**config.mk**
```make
export PLATFORM = asap7
export DESIGN_NAME = wb_port_arbiter_flat
export DESIGN_NICKNAME = d
export VERILOG_FILES = /design/src/rtl/spu_pkg.sv /design/src/rtl/wb_port_arbiter_if.sv /design/src/rtl/wb_fifo.sv /design/src/rtl/wb_port_arbiter.sv /design/src/flat_wrapper.sv
export SDC_FILE = /design/constraint.sdc
export NUM_CORES = 1
export LEC_CHECK = 0
export ABC_AREA = 1
export BUFFER_PORTS_ARGS = -buffer_cell BUFx2_ASAP7_75t_R
export CORE_AREA = 1 1 35.7 35.9
export CORNER = BC
export DETAILED_ROUTE_END_ITERATION = 16
export DIE_AREA = 0 0 36.7 36.9
export PLACE_DENSITY = 0.82
export SLEW_MARGIN = 20
export SYNTH_ARGS = -nofsm -noshare
export SYNTH_HDL_FRONTEND = slang
export SYNTH_SLANG_ARGS = --single-unit
```
**constraint.sdc**
```tcl
# times in ps, capacitances in fF
create_clock -name clk -period 515 [get_ports clk]
set_input_delay 25.75 -clock clk [delete_from_list [all_inputs] [get_ports clk]]
set_output_delay 25.75 -clock clk [all_outputs]
set_load 1 [all_outputs]
```
**src/rtl/spu_pkg.sv**
```systemverilog
// Shared SPU definitions: register-file write widths and the write-request payload.
package spu_pkg;

   localparam int REG_ADDR_W = 7;
   localparam int DATA_W     = 128;

   typedef struct packed {
      logic [REG_ADDR_W-1:0] rt;
      logic [DATA_W-1:0]     data;
   } wb_req_t;

endpackage

```
**src/rtl/wb_port_arbiter_if.sv**
```systemverilog
// Write-back bus: MEM/WB-stage requests in, register-file write port and status out.
interface wb_port_arbiter_if;
   import spu_pkg::*;

   logic                  mem_valid;
   logic [REG_ADDR_W-1:0] mem_rt;
   logic [DATA_W-1:0]     mem_data;
   logic                  alu_valid;
   logic [REG_ADDR_W-1:0] alu_rt;
   logic [DATA_W-1:0]     alu_data;
   logic                  rf_we;
   logic [REG_ADDR_W-1:0] rf_waddr;
   logic [DATA_W-1:0]     rf_wdata;
   logic                  stall;
   logic                  busy;
   logic                  overflow;

   modport master (
      output mem_valid, mem_rt, mem_data, alu_valid, alu_rt, alu_data,
      input  rf_we, rf_waddr, rf_wdata, stall, busy, overflow
   );

   modport slave (
      input  mem_valid, mem_rt, mem_data, alu_valid, alu_rt, alu_data,
      output rf_we, rf_waddr, rf_wdata, stall, busy, overflow
   );

endinterface

```
**src/rtl/wb_fifo.sv**
```systemverilog
// Pending-write FIFO: two ordered push ports (a before b), one pop port, wrap-around pointers.
module wb_fifo
   import spu_pkg::*;
#(
   parameter  int DEPTH = 4,
   localparam int PTR_W = $clog2(DEPTH),
   localparam int CNT_W = $clog2(DEPTH + 1)
) (
   input  logic             clk,
   input  logic             reset,
   input  logic             push_a,
   input  wb_req_t          din_a,
   input  logic             push_b,
   input  wb_req_t          din_b,
   input  logic             pop,
   output wb_req_t          head,
   output logic [CNT_W-1:0] count,
   output logic             empty
);

   wb_req_t          slots [DEPTH];
   logic [PTR_W-1:0] rd_ptr;
   logic [PTR_W-1:0] wr_ptr;
   logic [PTR_W-1:0] wr_ptr_b;

   function automatic logic [PTR_W-1:0] ptr_inc(input logic [PTR_W-1:0] p);
      return (p == PTR_W'(DEPTH - 1)) ? '0 : p + 1'b1;
   endfunction

   // push_b is only ever raised together with push_a, so it lands in the slot after it.
   assign wr_ptr_b = ptr_inc(wr_ptr);
   assign head     = slots[rd_ptr];
   assign empty    = (count == '0);

   // NOTE: payload storage is deliberately not reset; pointers and count alone define which slots are live.
   always_ff @(posedge clk) begin
      if (push_a) slots[wr_ptr]   <= din_a;
      if (push_b) slots[wr_ptr_b] <= din_b;
   end

   always_ff @(posedge clk) begin
      if (reset) begin
         rd_ptr <= '0;
         wr_ptr <= '0;
         count  <= '0;
      end else begin
         if (pop) rd_ptr <= ptr_inc(rd_ptr);
         if (push_b)      wr_ptr <= ptr_inc(wr_ptr_b);
         else if (push_a) wr_ptr <= wr_ptr_b;
         count <= count + CNT_W'(push_a) + CNT_W'(push_b) - CNT_W'(pop);
      end
   end

endmodule

```
**src/rtl/wb_port_arbiter.sv**
```systemverilog
// Merges load and ALU results onto a single register-file write port, preserving program order.
module wb_port_arbiter
   import spu_pkg::*;
#(
   parameter int DEPTH = 4
) (
   input logic              clk,
   input logic              reset,
   wb_port_arbiter_if.slave bus
);

   localparam int CNT_W = $clog2(DEPTH + 1);

   logic             mem_ok;
   logic             alu_ok;
   wb_req_t          mem_req;
   wb_req_t          alu_req;
   wb_req_t          sel;
   logic             sel_valid;
   logic             push_a;
   logic             push_b;
   wb_req_t          din_a;
   logic             pop;
   wb_req_t          head;
   logic [CNT_W-1:0] count;
   logic             fifo_empty;
   logic             stall;

   logic                  rf_we;
   logic [REG_ADDR_W-1:0] rf_waddr;
   logic [DATA_W-1:0]     rf_wdata;
   logic                  overflow;

   assign stall  = (int'(count) >= DEPTH - 1);
   assign mem_ok = bus.mem_valid & ~stall;
   assign alu_ok = bus.alu_valid & ~stall;

   assign mem_req = '{rt: bus.mem_rt, data: bus.mem_data};
   assign alu_req = '{rt: bus.alu_rt, data: bus.alu_data};

   // Oldest pending item (FIFO head, then mem, then alu) is written; the rest are queued in order.
   always_comb begin
      sel_valid = 1'b0;
      sel       = '0;
      pop       = 1'b0;
      push_a    = 1'b0;
      push_b    = 1'b0;
      din_a     = alu_req;
      if (!fifo_empty) begin
         sel_valid = 1'b1;
         sel       = head;
         pop       = 1'b1;
         push_a    = mem_ok | alu_ok;
         din_a     = mem_ok ? mem_req : alu_req;
         push_b    = mem_ok & alu_ok;
      end else if (mem_ok) begin
         sel_valid = 1'b1;
         sel       = mem_req;
         push_a    = alu_ok;
      end else if (alu_ok) begin
         sel_valid = 1'b1;
         sel       = alu_req;
      end
   end

   wb_fifo #(.DEPTH(DEPTH)) u_fifo (
      .clk    (clk),
      .reset  (reset),
      .push_a (push_a),
      .din_a  (din_a),
      .push_b (push_b),
      .din_b  (alu_req),
      .pop    (pop),
      .head   (head),
      .count  (count),
      .empty  (fifo_empty)
   );

   // NOTE: sequential state uses non-blocking assignments so every register samples pre-edge values.
   always_ff @(posedge clk) begin
      if (reset) begin
         rf_we    <= 1'b0;
         rf_waddr <= '0;
         rf_wdata <= '0;
         overflow <= 1'b0;
      end else begin
         rf_we <= sel_valid;
         if (sel_valid) begin
            rf_waddr <= sel.rt;
            rf_wdata <= sel.data;
         end
         if (stall && (bus.mem_valid || bus.alu_valid)) overflow <= 1'b1;
      end
   end

   assign bus.rf_we    = rf_we;
   assign bus.rf_waddr = rf_waddr;
   assign bus.rf_wdata = rf_wdata;
   assign bus.stall    = stall;
   assign bus.busy     = !fifo_empty || rf_we;
   assign bus.overflow = overflow;

endmodule

```
**src/flat_wrapper.sv**
```systemverilog
// flat-port wrapper written by rule: the top's interface ports become plain ports
module wb_port_arbiter_flat import spu_pkg::*;
#(
   parameter int DEPTH = 4
)
  (clk, reset, bus_mem_valid, bus_mem_rt, bus_mem_data, bus_alu_valid, bus_alu_rt, bus_alu_data, bus_rf_we, bus_rf_waddr, bus_rf_wdata, bus_stall, bus_busy, bus_overflow);
  wb_port_arbiter_if bus_i ();
  input logic clk;
  input logic reset;
  input wire logic [$bits(bus_i.mem_valid)-1:0] bus_mem_valid;
  input wire logic [$bits(bus_i.mem_rt)-1:0] bus_mem_rt;
  input wire logic [$bits(bus_i.mem_data)-1:0] bus_mem_data;
  input wire logic [$bits(bus_i.alu_valid)-1:0] bus_alu_valid;
  input wire logic [$bits(bus_i.alu_rt)-1:0] bus_alu_rt;
  input wire logic [$bits(bus_i.alu_data)-1:0] bus_alu_data;
  output wire logic [$bits(bus_i.rf_we)-1:0] bus_rf_we;
  output wire logic [$bits(bus_i.rf_waddr)-1:0] bus_rf_waddr;
  output wire logic [$bits(bus_i.rf_wdata)-1:0] bus_rf_wdata;
  output wire logic [$bits(bus_i.stall)-1:0] bus_stall;
  output wire logic [$bits(bus_i.busy)-1:0] bus_busy;
  output wire logic [$bits(bus_i.overflow)-1:0] bus_overflow;
  assign bus_i.mem_valid = bus_mem_valid;
  assign bus_i.mem_rt = bus_mem_rt;
  assign bus_i.mem_data = bus_mem_data;
  assign bus_i.alu_valid = bus_alu_valid;
  assign bus_i.alu_rt = bus_alu_rt;
  assign bus_i.alu_data = bus_alu_data;
  assign bus_rf_we = bus_i.rf_we;
  assign bus_rf_waddr = bus_i.rf_waddr;
  assign bus_rf_wdata = bus_i.rf_wdata;
  assign bus_stall = bus_i.stall;
  assign bus_busy = bus_i.busy;
  assign bus_overflow = bus_i.overflow;
  wb_port_arbiter #(.DEPTH(DEPTH)) u_core (.clk(clk), .reset(reset), .bus(bus_i));
endmodule
```
### After elaboration in Yosys (flattened, before gate mapping)

Memory sizes are Yosys's and may differ from the RTL's. A register that Yosys moved wholly into a read port is not among the register bits.
Cells that the tools add are included.
Widths: inputs -> output; s select.

* output and inout bits: 139
* memories: 1
* word-level logic and storage cells: 52
* bits in registers: 144
* bits in read-only memories: 0
* memory bits (writable): 540
* bits in latches: 0

Memories
* u_core.u_fifo.slots: words 4, bits a word 135, read ports 1, clocked after memory_dff 1, wr ports 2, line wb_fifo.sv:21 `wb_req_t slots [DEPTH];`

* divide/modulo/power cells: 0
* bitwise gates (word level): 5
* order comparisons: 1
* $mul: 0
* $add $sub $neg: 6
* muxes and demuxes: 23
* reductions and logical operators: 6
* eq/ne operators: 3
* shifts and indexed selects: 0

Operator list (count)
* $mux 135: 5
* $mux 2: 7
* $mux 1: 11
* $add 2x1->2 const B: 3
* $add 3x1->3: 2
* $eq 2x2->1 const B: 3
* $and 1x1->1: 3
* $ge 3x2->1 const B: 1
* $logic_not 3->1: 1
* $sub 3x1->3: 1
* $logic_or 1x1->1: 2
* $reduce_bool 2->1: 1
* $logic_and 1x1->1: 1
* $logic_not 1->1: 1
* $not 1->1: 1
* $or 1x1->1: 1

### Longest topological paths before layout

Gate-level depths: netlist of the first run.

* depth after elaboration: 8
* depth in mapped cells: 11

### By module

A second synthesis of the first run with hierarchy kept.

* cells, all modules: 6101
* area, all modules: 721.025 um^2

Modules (own cells, without submodules)
* wb_fifo: cells an instance 4361, area an instance 540.189 um^2, seq. area each 160.088 um^2, times used 1
* wb_port_arbiter: cells an instance 1740, area an instance 180.836 um^2, seq. area each 39.949 um^2, times used 1

### Least setup slack after synthesis of the first run

No wires, ideal clock.

* path kind: register -> register
* from: reg u_core.u_fifo.count[0]
* to: mem u_core.u_fifo.slots[1][125] (netlist bit)
* data arrival time: 264.4 ps
* path buffers: 2
* data required time: 499.6 ps
* library setup time: 15.4 ps
* clock period less this slack: 279.8 ps
* slack: 235.2 ps
* stages on the path, launching flop included: 11
* cells stage by stage: DFFHQNx1 -> OAI21x1 -> INVx1 -> NAND2x1 -> NOR2x2 -> NAND2x1 -> NAND2x1 -> BUFx3 -> BUFx3 -> OR2x2 -> NAND2x1

RTL lines
* start: declaration: line wb_fifo.sv:17 `output logic [CNT_W-1:0] count,`
* start signal: assignment: line wb_fifo.sv:50 `count <= count + CNT_W'(push_a) + CNT_W'(push_b) - CNT_W'(pop);`
* end: declaration: line wb_fifo.sv:21

==> impl_metrics.yaml, run 1 <==
yosys:
  syn_area_per_cell_um2: 0.117
  ys_seq_area_frac: 0.304
  synth_area_leaders: "DFFHQNx1, NOR2x1, OAI21x1, AO21x1, NAND2x1"
  syn_inst: 5641
  synth_nets: 5916
  synth.distinct_cells: 20
  synth_top_area_frac: 0.304
  ys_ff_latch: 686
  syn-cell-area_um2: 658
  synth_largest_area_cell: "DFFHQNx1"
  yosys_warnings: 1
cells_and_area:
  fillerInstances: 5216
  synthToLayoutAreaGrowth_pct: 15.3
  fin_util: 0.633
  antennaDiodeCount: 0
  layout.nets: 6860
  drive_gt1_frac: 0.263
  final_cell_mix: "NOR2x1, BUFx2, DFFHQNx1"
  final_common_cell: "NOR2x1"
critical_path:
  reg2reg_depth: 8
  timing.rr.start: "u_core.u_fifo.count[0]$_SDFF_PP0_"
  end_kind: "register"
  required_ps: 577
  critical_path_arrival_ps: 502
  r2r-end: "u_core.u_fifo.slots[2][96]$_DFFE_PP_"
  critPathKind: "reg -> reg"
  path_max_fanout: 37
  worstSetupStartpointType: "register"
  r2r_setup_slack_ps: 74
floorplan:
  initial_core_util: 0.549
  die_area_um2: 1350
  coreArea_um2: 1200
  rows: 128
  io_pins: 413
  fp.dieH_um: 36.9
  fp.dieW_um: 36.7
cts:
  cts_root_buf: "BUFx8"
  clkTransAtPathRegs_ps: 20
  clockBufferDepth: 3
  cts_num_sinks: 686
  cts_resized: 0
  htreeDepth: 2
  cts_tree: "done"
  cts_buffers: 38
  clk-insertion-delay-late_ps: 76
placed_design:
  place_hpwl_mm: 10.6
  io_buffers: 412
  gp_congestion: 0.567
sta:
  worst_pin_slew_ps: 331
  worst_slew_margin_rel: -0.0335
  post-route-min-period_ps: 441
  setup_violations: 0
  finalCritPeriodShare: 0.855
  finalSetupTns_ps: 0
  hold_viol_final: 0
  rsz0062_at_grt: "no"
  skew_ps: 6.97
  fmax_mhz: 2270
  drv_slew: 12
grt:
  grt-ovfl-total: 0
  grt_max_degree: 106
  grt_usage: 0.159
  grt_pass1_wl_mm: 27.5
  first_global_vias: 50100
routing:
  avgRoutedWirePerCell_um: 2.64
  num_vias: 54400
  drc: 0
  routed_via_density: 7.84
  drtPass1Iterations: 5
  drtAntennaViolNets: 0
  drtIter0Drc: 901
  wl_mm: 18.3
worst_hold_path:
  hp-class: "in -> reg"
  min_to: "u_core.u_fifo.slots[3][82]$_DFFE_PP_"
  hold_start: "bus_mem_data[82]"
  whs_path_depth: 7
run:
  drv_cap: 0
power_and_ir_drop:
  p_per_area_nw_per_um2: 18700
  ir_worst_vdd_mv: 8.23
  leakagePower_nw: 449
outcome:
  violations: "max-slew violations"
  status: "finished with violations"
[per-layer routing]
layer | vias to the layer above | GRT usage | wire length [µm]
M2 | 29000 | 0.360 | 5800
M4 | 520 | 0.0352 | 2800
M3 | 4864 | 0.344 | 9220
M1 | 20000 | - | -
M7 | - | 0.000287 | 2
M6 | 2 | 0.0000909 | 0
M5 | 4 | 0.0268 | 511
[critical path, cell delays in order, from the launching register on]
cell and delay (ps):
DFFHQNx1 48, OAI21x1 34, NOR2x2 43, NAND2x2 29, NOR2x1 28, NAND2x2 47
NAND2x2 71, BUFx3 56, OAI21x1 14
[synth_stat cells]
library cell  count
NOR2x1         1352
AND2x2           14
OR3x1            10
AOI21x1         270
FAx1              1
BUFx3            10
NOR2x2            1
NAND2x1         460
OA21x2           22
OA211x2         136
INVx1           529
AOI211x1          1
AND3x1          135
BUFx2           418
OR2x2           139
NAND3x1         206
AO21x1          554
NOR3x1          138
OAI21x1         559
DFFHQNx1        686
[power by group]
part           switching [mW]  internal [mW]  total (mW)
combinational            4.47           3.38        7.85
clock                   0.777          0.969        1.75
sequential              0.641           3.98        4.62
[state kept, by name (all words and copies together), names as in the netlist, named ones only]
register              cells
u_core.u_fifo.slots     540
u_core.bus.rf_wdata     128
u_core.bus.rf_waddr       7
u_core.u_fifo.count       3
u_core.u_fifo.rd_ptr      2
u_core.u_fifo.wr_ptr      2
u_core.bus.overflow       1
u_core.bus.rf_we          1
[cell type report]
class,instances,area (µm²),share of cell area
clock inverters,6,0.729,0.000961
well taps,321,9.36,0.0123
repair buffers,1332,103,0.136
inverters,529,23.3,0.0307
multi-input cells,3998,405,0.534
clock buffers,63,17.6,0.0231
flip-flops and latches,686,200,0.264
[worst max-delay path by stage]
| stage | startpoint | to | slack (ps) | cells past startpoint |
|---|---|---|---|---|
| floorplan | u_core.u_fifo.count[0]$_SDFF_PP0_ | u_core.u_fifo.slots[1][125]$_DFFE_PP_ | 235 | 10 |
| global placement | u_core.u_fifo.count[0]$_SDFF_PP0_ | u_core.u_fifo.slots[2][106]$_DFFE_PP_ | 102 | 8 |
| detailed placement | u_core.u_fifo.count[0]$_SDFF_PP0_ | u_core.u_fifo.slots[2][100]$_DFFE_PP_ | 95 | 8 |
| CTS | u_core.u_fifo.count[0]$_SDFF_PP0_ | u_core.u_fifo.slots[2][100]$_DFFE_PP_ | 91 | 8 |
| global route | u_core.u_fifo.count[0]$_SDFF_PP0_ | u_core.u_fifo.slots[2][97]$_DFFE_PP_ | 67 | 8 |
| finish | u_core.u_fifo.count[0]$_SDFF_PP0_ | u_core.u_fifo.slots[2][96]$_DFFE_PP_ | 74 | 8 |
[cell families after synthesis]
family	after synthesis	synth area share
simple gates	2455	0.365
compound gates	1542	0.248
buf+inv	957	0.0828
flops	686	0.304
fa+ha+maj	1	0.000310
[repair_timing]
item	4_1_cts	5_1_grt
setup buffers	0	0
hold buffers	806	0
hold endpoints to repair	679	0
[stage by stage]
step	instance area, µm²	power, mW	hold WS [ps]	cells	setup WS [ps]
after floorplan	658	10.8	20.5	5641	235
after global placement	680	11.9	34.6	6053	102
after detailed placement	680	11.9	34.9	6055	94.8
after CTS	757	14.0	0.0658	6930	90.6
after global routing	759	14.5	1.69	6935	66.9
final	759	14.2	4.56	6935	74.5
(Power assumes the default switching activity.)
==> run 2: changes to the inputs <==
--- a/config.mk
+++ b/config.mk
@@ -7,11 +7,11 @@
 export LEC_CHECK = 0
 export ABC_AREA = 1
 export BUFFER_PORTS_ARGS = -buffer_cell BUFx2_ASAP7_75t_R
-export CORE_AREA = 1 1 35.7 35.9
+export CORE_AREA = 1 1 33 33.2
 export CORNER = BC
 export DETAILED_ROUTE_END_ITERATION = 16
-export DIE_AREA = 0 0 36.7 36.9
-export PLACE_DENSITY = 0.82
+export DIE_AREA = 0 0 34 34.2
+export PLACE_DENSITY = 0.93
 export SLEW_MARGIN = 20
 export SYNTH_ARGS = -nofsm -noshare
 export SYNTH_HDL_FRONTEND = slang
==> run 2 against run 1 <==
Count of clock-buffer cells in the layout shrank 4. Maximum frequency down 1.4%. The run still ends with max-slew violations unresolved. Sequential power grew 0.9%. First-iteration DRC count is 37% higher. Critical path depth rose by 2. Critical path type unchanged. Combinational power up 0.9%. Clock skew increased by 0.93 ps.
==> impl_metrics.yaml, run 2 (synthesis results as in run 1) <==
routing:
  wl_m2_mm: 5.34
  routed_via_density: 8.26
  wl_m3_mm: 10.0
  num_vias: 56300
  wl_mm: 19.8
  drc: 0
  drtAntennaViolNets: 0
  drtPass1Iterations: 6
  drtIter0Drc: 1235
  routed.top_layer: "M7"
  avgRoutedWirePerCell_um: 2.90
  dr_wl_m4_mm: 3.28
placed_design:
  place_hpwl_mm: 10.5
  pre_cts_slack_ps: 111
  io_buffers: 412
  gp_congestion: 0.577
  placedCellCount: 6019
sta:
  setup_violations: 0
  fmax_mhz: 2240
  finalCritPeriodShare: 0.867
  worst_slew_margin_rel: -0.128
  rsz0062_at_grt: "no"
  worst_slack_ps: 68.4
  finalSetupTns_ps: 0
  worst_pin_slew_ps: 361
  drv_slew: 21
  hold_viol_final: 0
  skew_ps: 7.90
  post-route-min-period_ps: 447
cells_and_area:
  fillerInstances: 3678
  synthToLayoutAreaGrowth_pct: 13.8
  drive_gt1_frac: 0.252
  final_cell_mix: "NOR2x1, BUFx2, DFFHQNx1"
  layout.nets: 6761
  final_common_cell: "NOR2x1"
  final_cell_count_no_fill: 6812
  largest_register_ffs: 540
  antennaDiodeCount: 0
  largest-register: "u_core.u_fifo.slots"
  reg_top3: "u_core.u_fifo.slots x540, u_core.bus.rf_wdata x128, u_core.bus.rf_waddr x7"
critical_path:
  worstSetupStartpointType: "register"
  critPathKind: "reg -> reg"
  required_ps: 585
  end_kind: "register"
  path_max_fanout: 67
  reg2reg_depth: 10
  critical_path_arrival_ps: 516
worst_hold_path:
  whs_path_depth: 7
  hp-class: "in -> reg"
power_and_ir_drop:
  p_per_area_nw_per_um2: 18900
  ir_worst_vdd_mv: 9.44
  seqPwrFrac: 0.328
  p_comb_frac: 0.558
  leakagePower_nw: 440
  netSwitchingFraction: 0.426
  p_sw_mw: 6.04
  internal-power_mw: 8.15
  p_clk_frac: 0.114
cts:
  htreeDepth: 2
  clkTransAtPathRegs_ps: 21
  clk-insertion-delay-late_ps: 79
  cts_tree: "done"
  cts_resized: 0
  cts_num_sinks: 686
  clockBufferDepth: 3
  cts_buffers: 38
  cts_root_buf: "BUFx8"
grt:
  grt-ovfl-total: 0
  grt_max_degree: 136
  grt_pass1_wl_mm: 29.5
  grt_usage: 0.198
  first_global_vias: 53500
outcome:
  status: "finished with violations"
  violations: "max-slew violations"
floorplan:
  rows: 118
  initial_core_util: 0.646
  io_pins: 413
  fp.dieW_um: 34
  coreArea_um2: 1020
  fp.dieH_um: 34.2
  die_area_um2: 1160
run:
  drv_cap: 0
## run 2: cell count changes in the layout (fill, tap and decap cells not counted), sizes merged
cell,previous run,this run
BUF,1395,1292
INV,534,539
## run 2: per-layer routing
metal | vias up | track usage
M1 | 19800 | -
M2 | 29100 | 0.413
M3 | 6253 | 0.423
M4 | 1015 | 0.0528
M5 | 21 | 0.0710
M6 | 9 | 0.00148
M7 | - | 0.00180
## run 2: power groups by stage
stage | sequential [mW] | clock, mW | combinational (mW)
6_report | 4.66 | 1.62 | 7.92
2_1_floorplan | 4.58 | 0 | 6.20
3_5_place_dp | 4.69 | 0 | 7.22
5_1_grt | 4.69 | 1.65 | 8.11
3_3_place_gp | 4.67 | 0 | 7.12
4_1_cts | 4.62 | 1.59 | 7.59
## run 2: final cells by class
type                            instances  area (µm²)  share of cell area
Multi-Input combinational cell       3998         405               0.541
Sequential cell                       686         200               0.267
Clock buffer                           59        15.2              0.0202
Tap cell                              296        8.63              0.0115
Clock inverter                         11        1.30             0.00173
Inverter                              529        23.3              0.0311
Timing Repair Buffer                 1233        95.4               0.127
## run 2: repair_timing
| item | 4_1_cts | 5_1_grt |
|---|---|---|
| endpoints found under the hold margin | 679 | 0 |
| setup buffers | 0 | 0 |
| setup endpoints to repair | 0 | 0 |
| hold buffers | 717 | 0 |
## run 2: critical path: stages, from the launching register on
cell and delay [ps]:
DFFHQNx1 49, INVx1 18, NOR2x1 30, INVx3 33
NAND2x2 24, NOR2x1 27, NAND2x2 44, BUFx6f 35
NOR2x1 33, NOR2x1 17, OAI21x1 10
## run 2: worst paths after layout
kind                            slack, ps                                   end                                 start
worst min register to register         35  u_core.u_fifo.slots[2][52]$_DFFE_PP_  u_core.u_fifo.slots[2][52]$_DFFE_PP_
worst max-delay path                   68  u_core.u_fifo.slots[2][88]$_DFFE_PP_     u_core.u_fifo.count[0]$_SDFF_PP0_
worst max register to register         68  u_core.u_fifo.slots[2][88]$_DFFE_PP_     u_core.u_fifo.count[0]$_SDFF_PP0_
worst min-delay path                    3  u_core.u_fifo.slots[2][97]$_DFFE_PP_                      bus_mem_data[97]
## run 2: through the flow
stage | power [mW] | instance area, µm² | hold WS, ps | util
6_report | 14.2 | 749 | 2.98 | 0.735
5_1_grt | 14.5 | 749 | 0.910 | 0.735
4_1_cts | 13.8 | 747 | 0.0251 | 0.733
3_5_place_dp | 11.9 | 678 | 34.9 | 0.666
3_3_place_gp | 11.8 | 678 | 34.6 | 0.666
2_1_floorplan | 10.8 | 658 | 20.5 | -
==> run 3: changes to the inputs <==
==> constraint.sdc (replaced) <==
# times in ps, capacitances in fF
create_clock -name clk -period 560 [get_ports clk]
set_input_delay 28 -clock clk [delete_from_list [all_inputs] [get_ports clk]]
set_output_delay 28 -clock clk [all_outputs]
set_load 1 [all_outputs]
==> run 3 against run 2 <==
The flow now finishes without violations. Non-clock buffer count decreased by 16. Die area unchanged. Worst hold slack improved by 2.1 ps. Cell count decreased by 0.23%. Register-to-register slack got worse by 15 ps. Global-route usage about the same. Critical path type unchanged. Largest cell class unchanged.
==> impl_metrics.yaml, run 3 (synthesis results as in run 1) <==
outcome:
  status: "completed"
critical_path:
  end_kind: "register"
  slowest_delay_ps: 100
  reg2reg_depth: 12
  critPathKind: "reg -> reg"
  cp-startpoint: "u_core.u_fifo.count[0]$_SDFF_PP0_"
  worstSetupStartpointType: "register"
  critical_path_arrival_ps: 575
  crit_chain: "INVx1 -> NOR2x1 -> INVx3 -> NAND2x2 -> BUFx6f -> INVx2 -> BUFx6f -> AOI21x1 -> INVx1 -> NAND2x1 -> AOI21x1 -> BUFx2"
  r2r_setup_slack_ps: 54
  slowest_stage: "INVx2"
  path_max_fanout: 83
  required_ps: 628
  timing.rr.start: "u_core.u_fifo.count[0]$_SDFF_PP0_"
  r2r-end: "u_core.u_fifo.slots[3][97]$_DFFE_PP_"
  crit_end: "u_core.u_fifo.slots[3][97]$_DFFE_PP_"
routing:
  num_vias: 55900
  wl_m2_mm: 5.25
  drc: 0
  routed_via_density: 8.22
  drtPass1Iterations: 7
  drtIter0Drc: 1104
  wl_mm: 19.6
  avgRoutedWirePerCell_um: 2.89
  dr_wl_m4_mm: 3.46
  drtAntennaViolNets: 0
  wl_m3_mm: 9.82
sta:
  rsz0062_at_grt: "no"
  hold_viol_final: 0
  worst_slew_margin_rel: 0.0448
  setup_violations: 0
  drv_slew: 0
  fmax_mhz: 1970
  skew_ps: 9.28
  finalSetupTns_ps: 0
  worst_slack_ps: 53.6
  post-route-min-period_ps: 506
  finalCritPeriodShare: 0.904
  worst_pin_slew_ps: 306
power_and_ir_drop:
  p_sw_mw: 5.53
  leakagePower_nw: 438
  p_comb_frac: 0.559
  netSwitchingFraction: 0.424
  p_clk_frac: 0.114
  p_per_area_nw_per_um2: 17500
  internal-power_mw: 7.52
  seqPwrFrac: 0.327
  ir_worst_vdd_mv: 8.88
cells_and_area:
  final_cell_mix: "NOR2x1, BUFx2, DFFHQNx1"
  layout.nets: 6746
  final_area_um2: 747
  largest_register_ffs: 540
  reg_top3: "u_core.u_fifo.slots x540, u_core.bus.rf_wdata x128, u_core.bus.rf_waddr x7"
  final_common_cell: "NOR2x1"
  antennaDiodeCount: 0
  drive_gt1_frac: 0.250
  fin_util: 0.733
  largest-register: "u_core.u_fifo.slots"
  synthToLayoutAreaGrowth_pct: 13.5
cts:
  cts_buffers: 39
  htreeDepth: 2
  clockBufferDepth: 3
  clk-insertion-delay-late_ps: 80
  cts_hold_buf: 702
  cts_tree: "done"
  clkTransAtPathRegs_ps: 26
  cts_root_buf: "BUFx8"
  cts_num_sinks: 686
  cts_resized: 0
  postCtsSetupBuffers: 0
placed_design:
  gp_congestion: 0.577
  place_area_um2: 678
  io_buffers: 412
  pre_cts_slack_ps: 87.2
  place_hpwl_mm: 10.4
floorplan:
  initial_core_util: 0.646
  fp.dieH_um: 34.2
  die_area_um2: 1160
  rows: 118
  coreArea_um2: 1020
  io_pins: 413
  fp.dieW_um: 34
grt:
  grt_usage: 0.197
  grt_max_degree: 136
  grt-ovfl-total: 0
  first_global_vias: 53100
  grt_pass1_wl_mm: 29.4
run:
  drv_cap: 0
worst_hold_path:
  hp-class: "in -> reg"
run 3: worst min-delay path by stage:
stage	slack, ps	end	depth (start not counted)	from
after detailed placement	35	u_core.u_fifo.slots[2][86]$_DFFE_PP_	1	u_core.u_fifo.slots[2][86]$_DFFE_PP_
after global routing	2	u_core.u_fifo.slots[2][70]$_DFFE_PP_	6	bus_alu_data[70]
final	5	u_core.u_fifo.slots[3][72]$_DFFE_PP_	6	bus_alu_data[72]
after global placement	35	u_core.u_fifo.slots[0][42]$_DFFE_PP_	1	u_core.u_fifo.slots[0][42]$_DFFE_PP_
after CTS	0.1	u_core.u_fifo.slots[3][85]$_DFFE_PP_	6	bus_mem_data[85]
after floorplan	23	u_core.bus.overflow$_SDFFE_PP0P_	1	reset
run 3: metal layers:
metal / global-route usage / vias up / part of all wire
M7: 0.00104 / - / 0.00041
M4: 0.0631 / 1041 / 0.18
M5: 0.0644 / 18 / 0.055
M2: 0.411 / 28700 / 0.27
M3: 0.420 / 6275 / 0.50
M1: - / 19800 / -
M6: 0.000265 / 2 / 0.00076
run 3: critical path, delay by kind of cell, from the launching register on:
kind	cells	cell delay (ps)
DFF	1	49
buffers and inverters	7	288
and+or+nand+nor	3	71
AOI/OAI and AO/OA	2	40
run 3: metrics by stage:
| stage | hold WS (ps) | power (mW) | cells |
|---|---|---|---|
| finish | 5.13 | 13.0 | 6796 |
| global placement | 34.6 | 10.8 | 6020 |
| CTS | 0.0983 | 12.7 | 6792 |
| floorplan | 22.7 | 9.91 | 5641 |
| global route | 1.96 | 13.3 | 6796 |
| detailed placement | 34.9 | 11.0 | 6020 |
run 3: final cells by class:
class	instances	area, µm²
Multi-Input combinational cell	3998	405
Fill cell	3654	272
Sequential cell	686	200
Timing Repair Buffer	1217	93.5
Inverter	529	23.3
Clock buffer	63	15.5
Tap cell	296	8.63
Clock inverter	7	0.904
run 3: power by group through the flow:
stage               clock, mW  combinational (mW)  sequential [mW]
global route             1.51                7.46             4.30
CTS                      1.46                6.99             4.23
finish                   1.48                7.30             4.27
detailed placement          0                6.67             4.29
global placement            0                6.57             4.27
floorplan                   0                5.70             4.21
